[config.mk]
export PLATFORM = asap7
export DESIGN_NAME = seq_mult_adder
export DESIGN_NICKNAME = d
export VERILOG_FILES = /design/src/rtl/seq_mult_adder.sv
export SDC_FILE = /design/constraint.sdc
export NUM_CORES = 1
export LEC_CHECK = 0
export BUFFER_PORTS_ARGS = -buffer_cell BUFx2_ASAP7_75t_R
export CAP_MARGIN = 10
export CELL_PAD_IN_SITES_DETAIL_PLACEMENT = 0
export CELL_PAD_IN_SITES_GLOBAL_PLACEMENT = 1
export CORE_MARGIN = 1.5
export CORE_UTILIZATION = 30
export CORNER = WC
export CTS_BUF_LIST = BUFx16f_ASAP7_75t_R
export DETAILED_ROUTE_END_ITERATION = 16
export HOLD_SLACK_MARGIN = 10.0
export PLACE_DENSITY_LB_ADDON = 0.25
export SYNTH_ARGS = -nofsm -noshare
export SYNTH_HDL_FRONTEND = slang
export SYNTH_SLANG_ARGS = --single-unit
[constraint.sdc]
# times in ps, capacitances in fF
create_clock -name clk_i -period 3480 [get_ports clk_i]
set_clock_uncertainty 10 [all_clocks]
set_input_delay 1044 -clock clk_i [delete_from_list [all_inputs] [get_ports clk_i]]
set_output_delay 1044 -clock clk_i [all_outputs]
set_load 0.5 [all_outputs]
[src/rtl/seq_mult_adder.sv]
// seq_mult_adder: chunk-serial signed dot-product with accumulate, D = C_in + sum(row[k]*column[k]).
module seq_mult_adder #(
    parameter int K         = 1,
    parameter int P         = 2,
    parameter int MAX_WIDTH = 16
) (
    input  logic                               clk_i,
    input  logic                               rst_i,
    input  logic signed [K-1:0][MAX_WIDTH-1:0] row,
    input  logic signed [K-1:0][MAX_WIDTH-1:0] column,
    input  logic signed [31:0]                 C_in,
    input  logic        [4:0]                  bitSizeA,
    input  logic        [4:0]                  bitSizeB,
    input  logic                               valid_in,
    output logic                               ready_in,
    output logic                               valid_out,
    input  logic                               ready_out,
    output logic signed [31:0]                 D
);
    localparam logic [4:0] MAX_CH = 5'(MAX_WIDTH / P);

    typedef enum logic [1:0] {IDLE, BUSY, DONE} state_t;

    state_t                     r_state, w_next;
    logic [K-1:0][MAX_WIDTH-1:0] r_row, r_col;
    logic [4:0]                 r_na, r_nb, r_i, r_j;
    logic signed [31:0]         r_acc, r_d, w_sum;
    logic signed [2*P+1:0]      w_pp;
    logic [7:0]                 w_sh;
    logic                       w_last, w_accept;

    function automatic logic [4:0] clamp(input logic [4:0] n);
        return (n == '0) ? 5'd1 : ((n > MAX_CH) ? MAX_CH : n);
    endfunction

    // Only the top chunk of an operand carries the sign; lower chunks are magnitude bits.
    function automatic logic signed [P:0] chunk(input logic [MAX_WIDTH-1:0] v, input logic [4:0] c, input logic [4:0] n);
        logic [P-1:0] w_bits;
        w_bits = P'(v >> (P * c));
        return (c == n - 5'd1) ? {w_bits[P-1], w_bits} : {1'b0, w_bits};
    endfunction

    assign w_accept  = (r_state == IDLE) && valid_in;
    assign w_last    = (r_i == r_na - 5'd1) && (r_j == r_nb - 5'd1);
    assign ready_in  = (r_state == IDLE);
    assign valid_out = (r_state == DONE);
    assign D         = r_d;

    always_comb begin
        w_sum = '0;
        w_pp  = '0;
        w_sh  = 8'(P) * (8'(r_i) + 8'(r_j));
        for (int k = 0; k < K; k++) begin
            w_pp  = chunk(r_row[k], r_i, r_na) * chunk(r_col[k], r_j, r_nb);
            w_sum = w_sum + (32'(w_pp) << w_sh);
        end
    end

    always_comb begin
        w_next = r_state;
        w_next = w_accept ? BUSY
               : (r_state == BUSY && w_last) ? DONE
               : (r_state == DONE && ready_out) ? IDLE
               : r_state;
    end

    always_ff @(posedge clk_i) begin
        if (rst_i) begin
            r_state <= IDLE;
            r_row   <= '0;
            r_col   <= '0;
            r_na    <= 5'd1;
            r_nb    <= 5'd1;
            r_i     <= '0;
            r_j     <= '0;
            r_acc   <= '0;
            r_d     <= '0;
        end else begin
            r_state <= w_next;
            if (w_accept) begin
                r_row <= row;
                r_col <= column;
                r_na  <= clamp(bitSizeA);
                r_nb  <= clamp(bitSizeB);
                r_i   <= '0;
                r_j   <= '0;
                r_acc <= C_in;
            end else if (r_state == BUSY) begin
                r_acc <= r_acc + w_sum;
                r_j   <= (r_j == r_nb - 5'd1) ? '0 : r_j + 5'd1;
                r_i   <= (r_j == r_nb - 5'd1) ? r_i + 5'd1 : r_i;
                if (w_last)
                    r_d <= r_acc + w_sum;
            end
        end
    end
endmodule

---- Word level (Yosys, flattened, before mapping) ----
Cells that the tools add are included.
storage, ports and cells
  flip-flop bits (word level) ............. 118
  output and inout bits ................... 34
  word-level logic and storage cells ...... 52
operators by class
  $add $sub $neg .......................... 6
  multiply operators ...................... 1
  order comparisons ....................... 2
  eq/ne operators ......................... 4
  shifts and indexed selects .............. 3
  multiplexer cells ....................... 12
  bitwise logic cells ..................... 1
  reduce and logical (&&, ||, !) cells .... 13
operators by type and width
  kind                                                                    count
  32-bit 2-to-1 mux                                                       2
  32-bit adder                                                            1
  32-bit by 7-bit left shift with 32-bit output                           1
  16-bit by 6-bit right shift with 2-bit output                           2
  5-bit 2-to-1 mux                                                        5
  5-bit by 1-bit adder with 5-bit output (second input constant)          2
  5-bit equality test                                                     2
  5-bit by 4-bit > comparator with 1-bit output (second input constant)   2
  5-bit logical NOT                                                       2
  5-bit by 1-bit subtractor with 5-bit output (second input constant)     2
  5-bit by 5-bit adder with 6-bit output                                  1
  3-bit by 3-bit multiplier with 6-bit output                             1
  3-bit 2-to-1 mux                                                        2
  1-bit logical AND                                                       4
  2-bit 2-to-1 mux                                                        2
  2-bit nonzero test                                                      2
  3-bit AND reduction                                                     1
  3-bit nonzero test                                                      1
  2-bit by 1-bit equality test with 1-bit output (second input constant)  1
  2-bit equality test (second input constant)                             1
  2-bit logical NOT                                                       1
  2-bit AND reduction                                                     1
  2-bit OR reduction                                                      1
  1-bit 2-to-1 mux                                                        1
  1-bit NOT                                                               1

---- Depth between registers and ports, before layout ----
Gate-level depths: netlist of run 1.
  depth after elaboration ................. 8
  gate-level depth with buffers ........... 28
  depth with buffers taken out ............ 23

---- Least setup slack after synthesis of run 1 ----
Ideal clock, no wire load.
  kind .................................... input to register
  from .................................... in valid_in
  to ...................................... reg r_acc[8]
  library setup time ...................... 8.6 ps
  data arrival time ....................... 1,313.8 ps
  data required time ...................... 3,461.4 ps
  path slack .............................. 2,147.6 ps
  stages .................................. 7
  buffers on the path ..................... 2
  path through ............................ AND3x1 AO21x1 BUFx2 BUFx2 NOR2x1 AO221x1 AND2x2
on the way
  longest elaborated chain between the ends .. 2
  elaborated cells on any way between the ends .. 3
  classes of those cells .................. mux (1); reduce/logical (2)
RTL lines
  what                                                     line  source
  start: declaration                                       14    input logic valid_in,
  1-bit logical AND *                                      43    assign w_accept = (r_state == IDLE) && valid_in;
  32-bit 2-to-1 mux or 2-bit nonzero test (tied branches)  n/a
  end signal: assignment                                   87    r_acc <= C_in;
  end signal: assignment                                   89    r_acc <= r_acc + w_sum;
  end: declaration                                         27    logic signed [31:0] r_acc, r_d, w_sum;
Every way passes the cells marked *; elsewhere a longest branch is shown, timed or not.
A chain may end at the register's enable or synchronous reset.

---- Worst setup path after layout of run 1 ----
  from .................................... reg r_j[2]
  to ...................................... reg r_acc[28]
on the way
  longest elaborated chain between the ends .. 7
  elaborated cells on any way between the ends .. 9
  classes of those cells .................. add/sub (2); mul (1); eq/ne (1); shift (2); mux (3)
RTL lines
  what                                                                                  line    source
  start: declaration                                                                    26      logic [4:0] r_na, r_nb, r_i, r_j;
  start signal: assignment                                                              90      r_j <= (r_j == r_nb - 5'd1) ? '0 : r_j + 5'd1;
  16-bit by 6-bit right shift with 2-bit output or 5-bit equality test (tied branches)  39, 40
  3-bit 2-to-1 mux                                                                      40      return (c == n - 5'd1) ? {w_bits[P-1], w_bits} : {1'b0, w_bits};
  3-bit by 3-bit multiplier with 6-bit output                                           54      w_pp = chunk(r_row[k], r_i, r_na) * chunk(r_col[k], r_j, r_nb);
  32-bit by 7-bit left shift with 32-bit output *                                       55      w_sum = w_sum + (32'(w_pp) << w_sh);
  32-bit adder *                                                                        89
  32-bit 2-to-1 mux *                                                                   88      end else if (r_state == BUSY) begin
  32-bit 2-to-1 mux *                                                                   80      if (w_accept) begin
Every way passes the cells marked *; elsewhere a longest branch is shown, timed or not. The select of a mux whose other input is x is not followed.

==> impl_metrics.toml, run 1 <==
[outcome]
status = "finished, final reports clean"

[min_path]
min_from = "D[29]$_SDFFE_PP0P_"
hp-class = "flip-flop to flip-flop"
hold_depth = 2
worstHoldEndpoint = "D[29]$_SDFFE_PP0P_"

[power_and_ir_drop]
p_switching_mw = 0.0387
switching_share_pct = 31.3
vdd_drop_max_mv = 0.241
power.share.clock_pct = 35.7
p_int_mw = 0.0829
p_leak_nw = 2160
p_per_area_mw_per_mm2 = 762
pwr-share-comb_pct = 33.6
power.share.sequential_pct = 30.7
finalPower_mw = 0.124

[clock_network]
cts_made_buffers = 17
clkTransAtPathRegs_ps = 16
ctsResizeCount = 0
clockBufferDepth = 2
cts_tree = "done"
h-tree-depth = 4
cts_setup_buffers = 0
cts-root-buf = "BUFx16f"
cts.sink_count = 116
hold_buffers = 0
insertion_delay_ps = 86

[routing]
routed_via_density = 7.63
num_vias = 11400
routed_wl_um = 3880
wl_per_cell_um = 2.60
first_pass_iters = 4
drc = 0
drtIter0Drc = 293
antenna_left = 0

[setup_path]
critical_path_arrival_ps = 1556
cp-start-kind = "flip-flop"
reg2reg_from = "r_j[2]$_SDFFE_PP0P_"
cp_max_fo = 18
critical_path_required_ps = 3524
rrSetupSlack_ps = 1968
reg2reg_depth = 22
crit_path_end_kind = "flip-flop"
reg2reg_to = "r_acc[28]$_SDFFE_PP0P_"
worstSetupPathType = "flip-flop to flip-flop"

[floorplanning]
coreArea_um2 = 505
dieArea_um2 = 652
die_w_um = 25.5
die_h_um = 25.5
io_pins = 112
start_util_pct = 30.2
fp-row-count = 83

[sta]
rsz0062_at_grt = "no"
slew-limit-headroom_pct = 20.0
post-route-min-period_ps = 1512
holdWs_ps = 83.0
max_freq_mhz = 661
final.period_utilization_pct = 43.5
slew_viol_final = 0
worst_pin_slew_ps = 256
final-hold-violation-count = 0
finalSetupTns_ps = 0
setup_viol = 0

[flow_run]
maxCapViolations = 0

[global_routing]
overflow = 0
grtUsageTotal_pct = 7.16
grt_pass1_wl_um = 5780
grt_max_degree = 59
grt_pass1_vias = 10200

[finish]
drive_gt1_share_pct = 42.7
area_growth_pct = 6.67
stdcell_area_um2 = 163
antenna_cells = 0
final_cell_mix = "INVx1, BUFx2, DFFHQNx1, AND2x2, AO21x1"
final_common_cell = "INVx1"
nets = 1395

[placed_design]
place_hpwl_um = 3010
place_congestion = 0.579
portBuffers = 111
place_area_um2 = 156

[yosys]
syn_area_um2 = 152
avgSynthCellArea_um2 = 0.117
ys_seq_area_share_pct = 22.2
syn_inst = 1299
ys_ff_latch = 116
synth_fp_nets = 1382
synthDistinctLibCells = 47
ys_warn_count = 1
power by group through the flow:
stage          clock network (mW)  logic (mW)  registers [mW]
2_1_floorplan                   0      0.0378          0.0381
3_3_place_gp                    0      0.0417          0.0388
3_5_place_dp                    0      0.0418          0.0388
4_1_cts                    0.0451      0.0419          0.0380
5_1_grt                    0.0463      0.0438          0.0382
6_report                   0.0442      0.0416          0.0380
final cells by class:
cell class                 count  area (um^2)
timing repair buffer         123         9.04
sequential                   116         33.8
fill                        2471          342
tap                          166         4.84
clock buffer                  18         5.77
inverter                     123         5.41
clock inverter                13        0.816
multi-input combinational    931          103
worst max path at each step:
stage / startpoint / end / slack, ps / depth (start not counted)
floorplan: valid_in / r_acc[8]$_SDFFE_PP0P_ / 2148 / 7
global placement: valid_in / r_acc[31]$_SDFFE_PP0P_ / 1907 / 8
global route: r_j[2]$_SDFFE_PP0P_ / r_acc[28]$_SDFFE_PP0P_ / 1912 / 22
detailed placement: valid_in / r_acc[31]$_SDFFE_PP0P_ / 1902 / 8
CTS: r_j[2]$_SDFFE_PP0P_ / r_acc[28]$_SDFFE_PP0P_ / 1975 / 22
finish: r_j[2]$_SDFFE_PP0P_ / r_acc[28]$_SDFFE_PP0P_ / 1968 / 22
state kept, by name, indices dropped and copies added (netlist names):
signal,cells
r_na,4
r_acc,32
r_i,5
r_col,16
D,32
r_row,16
r_nb,4
r_j,5
r_state,2
logic make-up (layout without fill, tap and decap cells):
group,after synthesis,after routing,share of synthesized area (%)
flip-flops,116,116,22.2
AO/OA/AOI/OAI,362,362,28.8
adder cells (fa/ha/maj),29,29,2.74
AND/OR/NAND/NOR,468,468,28.3
buffers and inverters,252,277,10.3
XOR/XNOR,72,72,7.60
cells in the mapped netlist (all sizes together):
cell type,number,area share [%]
AOI22,4,0.38
AOI221,2,0.27
OA211,83,6.4
AO211,9,1.4
OA22,2,0.19
AO21,87,5.0
INV,123,3.5
OR4,32,2.1
DFFHQN,116,22
AND2,94,5.4
OAI21,21,1.6
OA222,2,0.23
AOI21,29,2.2
OR3,32,1.8
OA21,53,3.6
NAND3,9,1.1
AO22,2,0.17
AND3,57,3.3
AO221,24,2.3
XNOR2,52,5.5
AO33,2,0.19
AO32,7,0.54
FA,5,0.67
AO31,11,1.7
OA31,7,1.0
OA33,1,0.096
AND5,7,0.54
NOR3,3,0.32
MAJ,24,2.1
OR2,49,2.8
NAND2,83,4.8
OR5,3,0.23
XOR2,20,2.1
BUF,129,6.8
OAI22,11,1.1
NOR2,80,4.6
AOI211,5,0.57
AND4,19,1.3
stage by stage:
step                instances  utilization (%)  setup slack (ps)
global route             1490             32.2              1912
CTS                      1490             32.2              1975
finish                   1490             32.2              1968
floorplan                1299                -              2148
global placement         1459             30.9              1907
detailed placement       1459             30.9              1902
worst max-delay path: stages (launching register included):
cell and delay [ps]:
DFFHQNx1 91, BUFx2 83, XOR2x2 60, XNOR2x2 44, AND3x1 86, AND3x1 64, FAx1 122, INVx1 28
FAx1 127, INVx1 47, AND2x2 45, OR2x2 44, OR5x1 78, AND3x1 71, AO33x2 93, AO221x1 49
AO21x1 49, AOI21x1 42, OAI21x1 39, AO21x1 61, OR4x1 62, OA211x2 57, AOI21x1 17
layer usage:
layer / wire [um] / global-route usage (%)
M6: 0 / 0
M2: 1690 / 16.8
M4: 230 / 2.32
M3: 1880 / 14.2
M5: 82 / 1.39
M7: 0 / 0
Note: power is estimated with default switching activity, not from simulation.
==> run 2, diff against run 1 <==
==> constraint.sdc (replaced) <==
# times in ps, capacitances in fF
create_clock -name clk_i -period 1580 [get_ports clk_i]
set_clock_uncertainty 10 [all_clocks]
set_input_delay 474 -clock clk_i [delete_from_list [all_inputs] [get_ports clk_i]]
set_output_delay 474 -clock clk_i [all_outputs]
set_load 0.5 [all_outputs]
==> impl_metrics.toml, run 2 (synthesis results as in run 1) <==
[placed_design]
place_hpwl_um = 3070
place_congestion = 0.582
place_area_um2 = 156
portBuffers = 111
placed_cells = 1461
pre_cts_ws_ps = 171

[routing]
wl_m3_um = 1870
routed_wl_um = 3960
routed_via_density = 7.68
drc = 0
wl_per_cell_um = 2.66
first_pass_iters = 4
num_vias = 11500
m2Wirelength_um = 1730
antenna_left = 0
drtIter0Drc = 196
maxUsedRoutingLayer = "M5"
wl_m4_um = 253

[clock_network]
cts_tree = "done"
insertion_delay_ps = 86
cts_made_buffers = 17
cts-root-buf = "BUFx16f"
cts.sink_count = 116
clockBufferDepth = 2
clkTransAtPathRegs_ps = 16
h-tree-depth = 4
hold_buffers = 0
cts_setup_buffers = 0
ctsResizeCount = 0

[floorplanning]
io_pins = 112
coreArea_um2 = 505
die_w_um = 25.5
fp-row-count = 83
start_util_pct = 30.2
die_h_um = 25.5
dieArea_um2 = 652

[setup_path]
critical_path_required_ps = 1624
slowest_delay_ps = 166
reg2reg_from = "r_j[2]$_SDFFE_PP0P_"
cp_max_fo = 18
crit_path_end_kind = "flip-flop"
worstSetupPathType = "flip-flop to flip-flop"
startpoint = "r_j[2]$_SDFFE_PP0P_"
crit_slowest_cell = "DFFHQNx1"
cp-start-kind = "flip-flop"
endpoint = "r_acc[28]$_SDFFE_PP0P_"
path_cells = "NOR2x1 -> OA211x2 -> AO21x1 -> OA21x2 -> AND2x2 -> FAx1 -> INVx1 -> FAx1 -> INVx1 -> AND2x2 -> AO31x2 -> NOR2x1 -> AOI21x1 -> AND3x1 -> OA21x2 -> XNOR2x2 -> AO31x2 -> AO32x1 -> AO21x1 -> OR4x1 -> OA211x2 -> AOI21x1"
critical_path_arrival_ps = 1460
reg2reg_depth = 22
rrSetupSlack_ps = 163
reg2reg_to = "r_acc[28]$_SDFFE_PP0P_"

[finish]
stdcell_area_um2 = 163
drive_gt1_share_pct = 42.8
antenna_cells = 0
final_cell_mix = "INVx1, BUFx2, DFFHQNx1, AND2x2, AO21x1"
final_common_cell = "INVx1"
area_growth_pct = 7.07
final_cells = 1492
nets = 1397

[global_routing]
overflow = 0
grtUsageTotal_pct = 7.29
grt_pass1_wl_um = 5890
grt_pass1_vias = 10200
grt_max_degree = 58

[sta]
final-hold-violation-count = 0
setup_viol = 0
final.period_utilization_pct = 89.7
post-route-min-period_ps = 1417
holdWs_ps = 85.5
finalWorstSetupSlack_ps = 163
slew_viol_final = 0
max_freq_mhz = 706
worst_pin_slew_ps = 247
finalSetupTns_ps = 0
rsz0062_at_grt = "no"
slew-limit-headroom_pct = 22.8

[flow_run]
maxCapViolations = 0

[outcome]
status = "finished, final reports clean"

[power_and_ir_drop]
p_leak_nw = 2180
vdd_drop_max_mv = 0.670
p_per_area_mw_per_mm2 = 1690

[min_path]
hp-class = "flip-flop to flip-flop"
run 2: cell types whose count changed in the layout (fill, tap and decap cells not counted):
cell | before | now
BUFx16f | 18 | 20
BUFx2 | 120 | 122
INVx2 | 5 | 7
INVx3 | 5 | 3
INVx1 | 125 | 124
INVx5 | 1 | 0
run 2: power breakdown:
group / total, mW / switching, mW / internal (mW)
Clock: 0.103 / 0.0343 / 0.0689
Sequential: 0.0833 / 0.00524 / 0.0777
Combinational: 0.0899 / 0.0461 / 0.0421
Total: 0.276 / 0.0856 / 0.189
run 2: final cells by class:
class                           instances  area (um^2)
Tap cell                              166         4.84
Sequential cell                       116         33.8
Fill cell                            2441          341
Inverter                              123         5.41
Multi-Input combinational cell        931          103
Clock buffer                           20         6.42
Timing Repair Buffer                  125         9.19
Clock inverter                         11        0.642
run 2: per-stage QoR:
step           utilization (%)  total power [mW]
2_1_floorplan                -             0.165
3_3_place_gp              30.9             0.175
3_5_place_dp              30.9             0.175
4_1_cts                   32.3             0.279
5_1_grt                   32.3             0.286
6_report                  32.3             0.276
run 2: how the worst min path moves through the flow:
stage,cells after the start,slack (ps),endpoint,start
6_report,2,86,D[19]$_SDFFE_PP0P_,D[19]$_SDFFE_PP0P_
2_1_floorplan,2,81,D[19]$_SDFFE_PP0P_,D[19]$_SDFFE_PP0P_
4_1_cts,2,86,D[19]$_SDFFE_PP0P_,D[19]$_SDFFE_PP0P_
3_5_place_dp,2,86,D[19]$_SDFFE_PP0P_,D[19]$_SDFFE_PP0P_
3_3_place_gp,2,85,D[19]$_SDFFE_PP0P_,D[19]$_SDFFE_PP0P_
5_1_grt,2,88,D[19]$_SDFFE_PP0P_,D[19]$_SDFFE_PP0P_
run 2: routing by layer:
metal / GRT usage (%) / vias up
M1: - / 4503
M2: 17.4 / 6367
M3: 14.1 / 501
M4: 2.21 / 87
M5: 1.81 / 0
M6: 0 / 0
M7: 0 / -
run 2: critical path, delay by kind of cell (launching register included):
kind	cells	cell delay, ps
buffers and inverters	2	67
adders and majority gates	2	256
and+or+nand+nor	6	285
DFF	1	166
xor gates and xnor gates	1	71
AOI/OAI and AO/OA	11	520
==> run 3, diff against run 2 <==
--- a/config.mk
+++ b/config.mk
@@ -5,6 +5,7 @@
 export SDC_FILE = /design/constraint.sdc
 export NUM_CORES = 1
 export LEC_CHECK = 0
+export ABC_AREA = 1
 export BUFFER_PORTS_ARGS = -buffer_cell BUFx2_ASAP7_75t_R
 export CAP_MARGIN = 10
 export CELL_PAD_IN_SITES_DETAIL_PLACEMENT = 0
==> impl_metrics.toml, run 3 <==
[outcome]
status = "finished, final reports clean"

[clock_network]
cts_made_buffers = 17
cts_setup_buffers = 0
clkTransAtPathRegs_ps = 17
hold_buffers = 0
clockBufferDepth = 2
insertion_delay_ps = 93
cts_tree = "done"
ctsResizeCount = 0
cts-root-buf = "BUFx16f"
h-tree-depth = 4
cts.sink_count = 116

[setup_path]
reg2reg_from = "r_i[2]$_SDFFE_PP0P_"
worstSetupPathType = "flip-flop to flip-flop"
cp_max_fo = 9
critical_path_required_ps = 1636
rrSetupSlack_ps = 141
reg2reg_to = "r_acc[13]$_SDFFE_PP0P_"
reg2reg_depth = 27
critical_path_arrival_ps = 1495
crit_path_end_kind = "flip-flop"
cp-start-kind = "flip-flop"

[global_routing]
overflow = 0
grtUsageTotal_pct = 7.81
grt_max_degree = 41
grt_pass1_vias = 10800
grt_pass1_wl_um = 6360

[routing]
wl_per_cell_um = 2.60
drtIter0Drc = 135
routed_via_density = 7.09
m2Wirelength_um = 1780
antenna_left = 0
num_vias = 11600
drc = 0
first_pass_iters = 4
routed_wl_um = 4270
wl_m4_um = 291
wl_m3_um = 2090

[yosys]
synth_ff_type = "DFFHQNx1"
synth_top_area_share_pct = 21.6
synth_common_cells = "INVx1, AOI21x1, NAND2x1"
synthDistinctLibCells = 40
syn_area_um2 = 157
ys_ff_latch = 116
synth_most_common_cell = "INVx1"
async_flop_share_pct = 0
synth.area.top_cells = "DFFHQNx1, AOI21x1, OAI21x1, NAND2x1, NOR2x1"
syn_inst = 1376
ys_warn_count = 1
synth_fp_nets = 1459
ys_seq_area_share_pct = 21.6
avgSynthCellArea_um2 = 0.114
synth_top_area_cell = "DFFHQNx1"

[power_and_ir_drop]
pwr-share-comb_pct = 32.6
vdd_drop_max_mv = 0.558
p_int_mw = 0.180
power.share.sequential_pct = 29.0
p_per_area_mw_per_mm2 = 1640
power.share.clock_pct = 38.4
finalPower_mw = 0.284
switching_share_pct = 35.9
p_leak_nw = 2180
p_switching_mw = 0.102

[placed_design]
portBuffers = 111
place_congestion = 0.582
place_hpwl_um = 3470

[min_path]
worstHoldEndpoint = "D[15]$_SDFFE_PP0P_"
hp-class = "flip-flop to flip-flop"
hold_depth = 2
min_from = "D[15]$_SDFFE_PP0P_"

[floorplanning]
io_pins = 112
coreArea_um2 = 518
start_util_pct = 30.3
dieArea_um2 = 669
die_w_um = 25.9
fp-row-count = 84
die_h_um = 25.9

[finish]
fillers = 2615
antenna_cells = 0
nets = 1541
area_growth_pct = 10.9
drive_gt1_share_pct = 25.8
final_common_cell = "INVx1"
final_cell_mix = "INVx1, AOI21x1, NAND2x1, NOR2x1, OAI21x1"

[flow_run]
maxCapViolations = 0

[sta]
finalSetupTns_ps = 0
final-hold-violation-count = 0
setup_viol = 0
slew_viol_final = 0
slew-limit-headroom_pct = 24.8
final.period_utilization_pct = 91.1
max_freq_mhz = 695
rsz0062_at_grt = "no"
post-route-min-period_ps = 1439
worst_pin_slew_ps = 241
-- run 3: metal layers --
metal	GRT usage (%)	up-vias	part of all wire (%)
M5	1.89	2	2.4
M7	0	-	0
M4	2.69	89	6.8
M6	0	0	0
M1	-	4630	-
M2	17.8	6454	42
M3	15.6	441	49
-- run 3: power by group through the flow --
stage | combinational [mW] | clock [mW] | sequential [mW]
final | 0.0927 | 0.109 | 0.0823
after floorplan | 0.0794 | 0 | 0.0830
after global routing | 0.0978 | 0.114 | 0.0827
after CTS | 0.0934 | 0.111 | 0.0824
after global placement | 0.0930 | 0 | 0.0843
after detailed placement | 0.0931 | 0 | 0.0842
-- run 3: layout make-up --
class / count / area, um^2 / share of cell area [%]
flip-flops and latches: 116 / 33.8 / 19.5
clock buffers: 19 / 6.09 / 3.51
clock inverters: 13 / 1.95 / 1.12
inverters: 230 / 10.5 / 6.02
well taps: 168 / 4.90 / 2.82
multi-input cells: 964 / 107 / 61.6
repair buffers: 129 / 9.46 / 5.44
-- run 3: kinds of logic (layout without fill, tap and decap cells) --
kind of cell	Yosys count	count (layout)	share of synthesized area, %
adders and majority gates	9	9	0.986
AOI/OAI and AO/OA	481	481	34.7
and+or+nand+nor	426	426	27.7
DFF	116	116	21.6
xor gates and xnor gates	48	48	4.92
buffers and inverters	296	391	10.1
-- run 3: how the worst max path moves through the flow --
stage | cells after the start | startpoint | slack (ps) | endpoint
after floorplan | 27 | r_i[2]$_SDFFE_PP0P_ | 448 | r_acc[13]$_SDFFE_PP0P_
after global placement | 27 | r_i[2]$_SDFFE_PP0P_ | 145 | r_acc[13]$_SDFFE_PP0P_
after detailed placement | 26 | r_i[0]$_SDFFE_PP0P_ | 135 | r_acc[13]$_SDFFE_PP0P_
after CTS | 27 | r_i[2]$_SDFFE_PP0P_ | 131 | r_acc[13]$_SDFFE_PP0P_
after global routing | 27 | r_i[2]$_SDFFE_PP0P_ | 67 | r_acc[13]$_SDFFE_PP0P_
final | 27 | r_i[2]$_SDFFE_PP0P_ | 141 | r_acc[13]$_SDFFE_PP0P_
-- run 3: worst max-delay path, cell delays in order (launching register included) --
cell,delay (ps)
DFFHQNx1,131
BUFx2,74
NAND2x1,23
NAND3x1,27
NAND2x1,21
OAI21x1,49
INVx1,55
NAND3x2,57
INVx2,32
FAx1,164
INVx1,32
FAx1,72
INVx1,64
AOI21x1,54
NAND2x2,52
INVx4,26
OAI21x1,39
NOR2x1,38
NAND2x1,57
NAND2x2,30
NOR2x2,22
INVx1,17
NAND2x1,20
OAI21x1,33
OAI21x1,76
XOR2x1,66
AO21x1,35
AND2x2,29
-- run 3: through the flow --
stage | util (%) | area, um^2 | worst slack, ps | hold WS [ps] | instances
CTS | 33.6 | 174 | 131 | 88.6 | 1639
global route | 33.6 | 174 | 67.2 | 90.8 | 1639
detailed placement | 32.0 | 166 | 135 | 87.8 | 1607
floorplan | - | 157 | 448 | 85.1 | 1376
global placement | 32.0 | 166 | 145 | 87.8 | 1607
finish | 33.6 | 174 | 141 | 87.9 | 1639
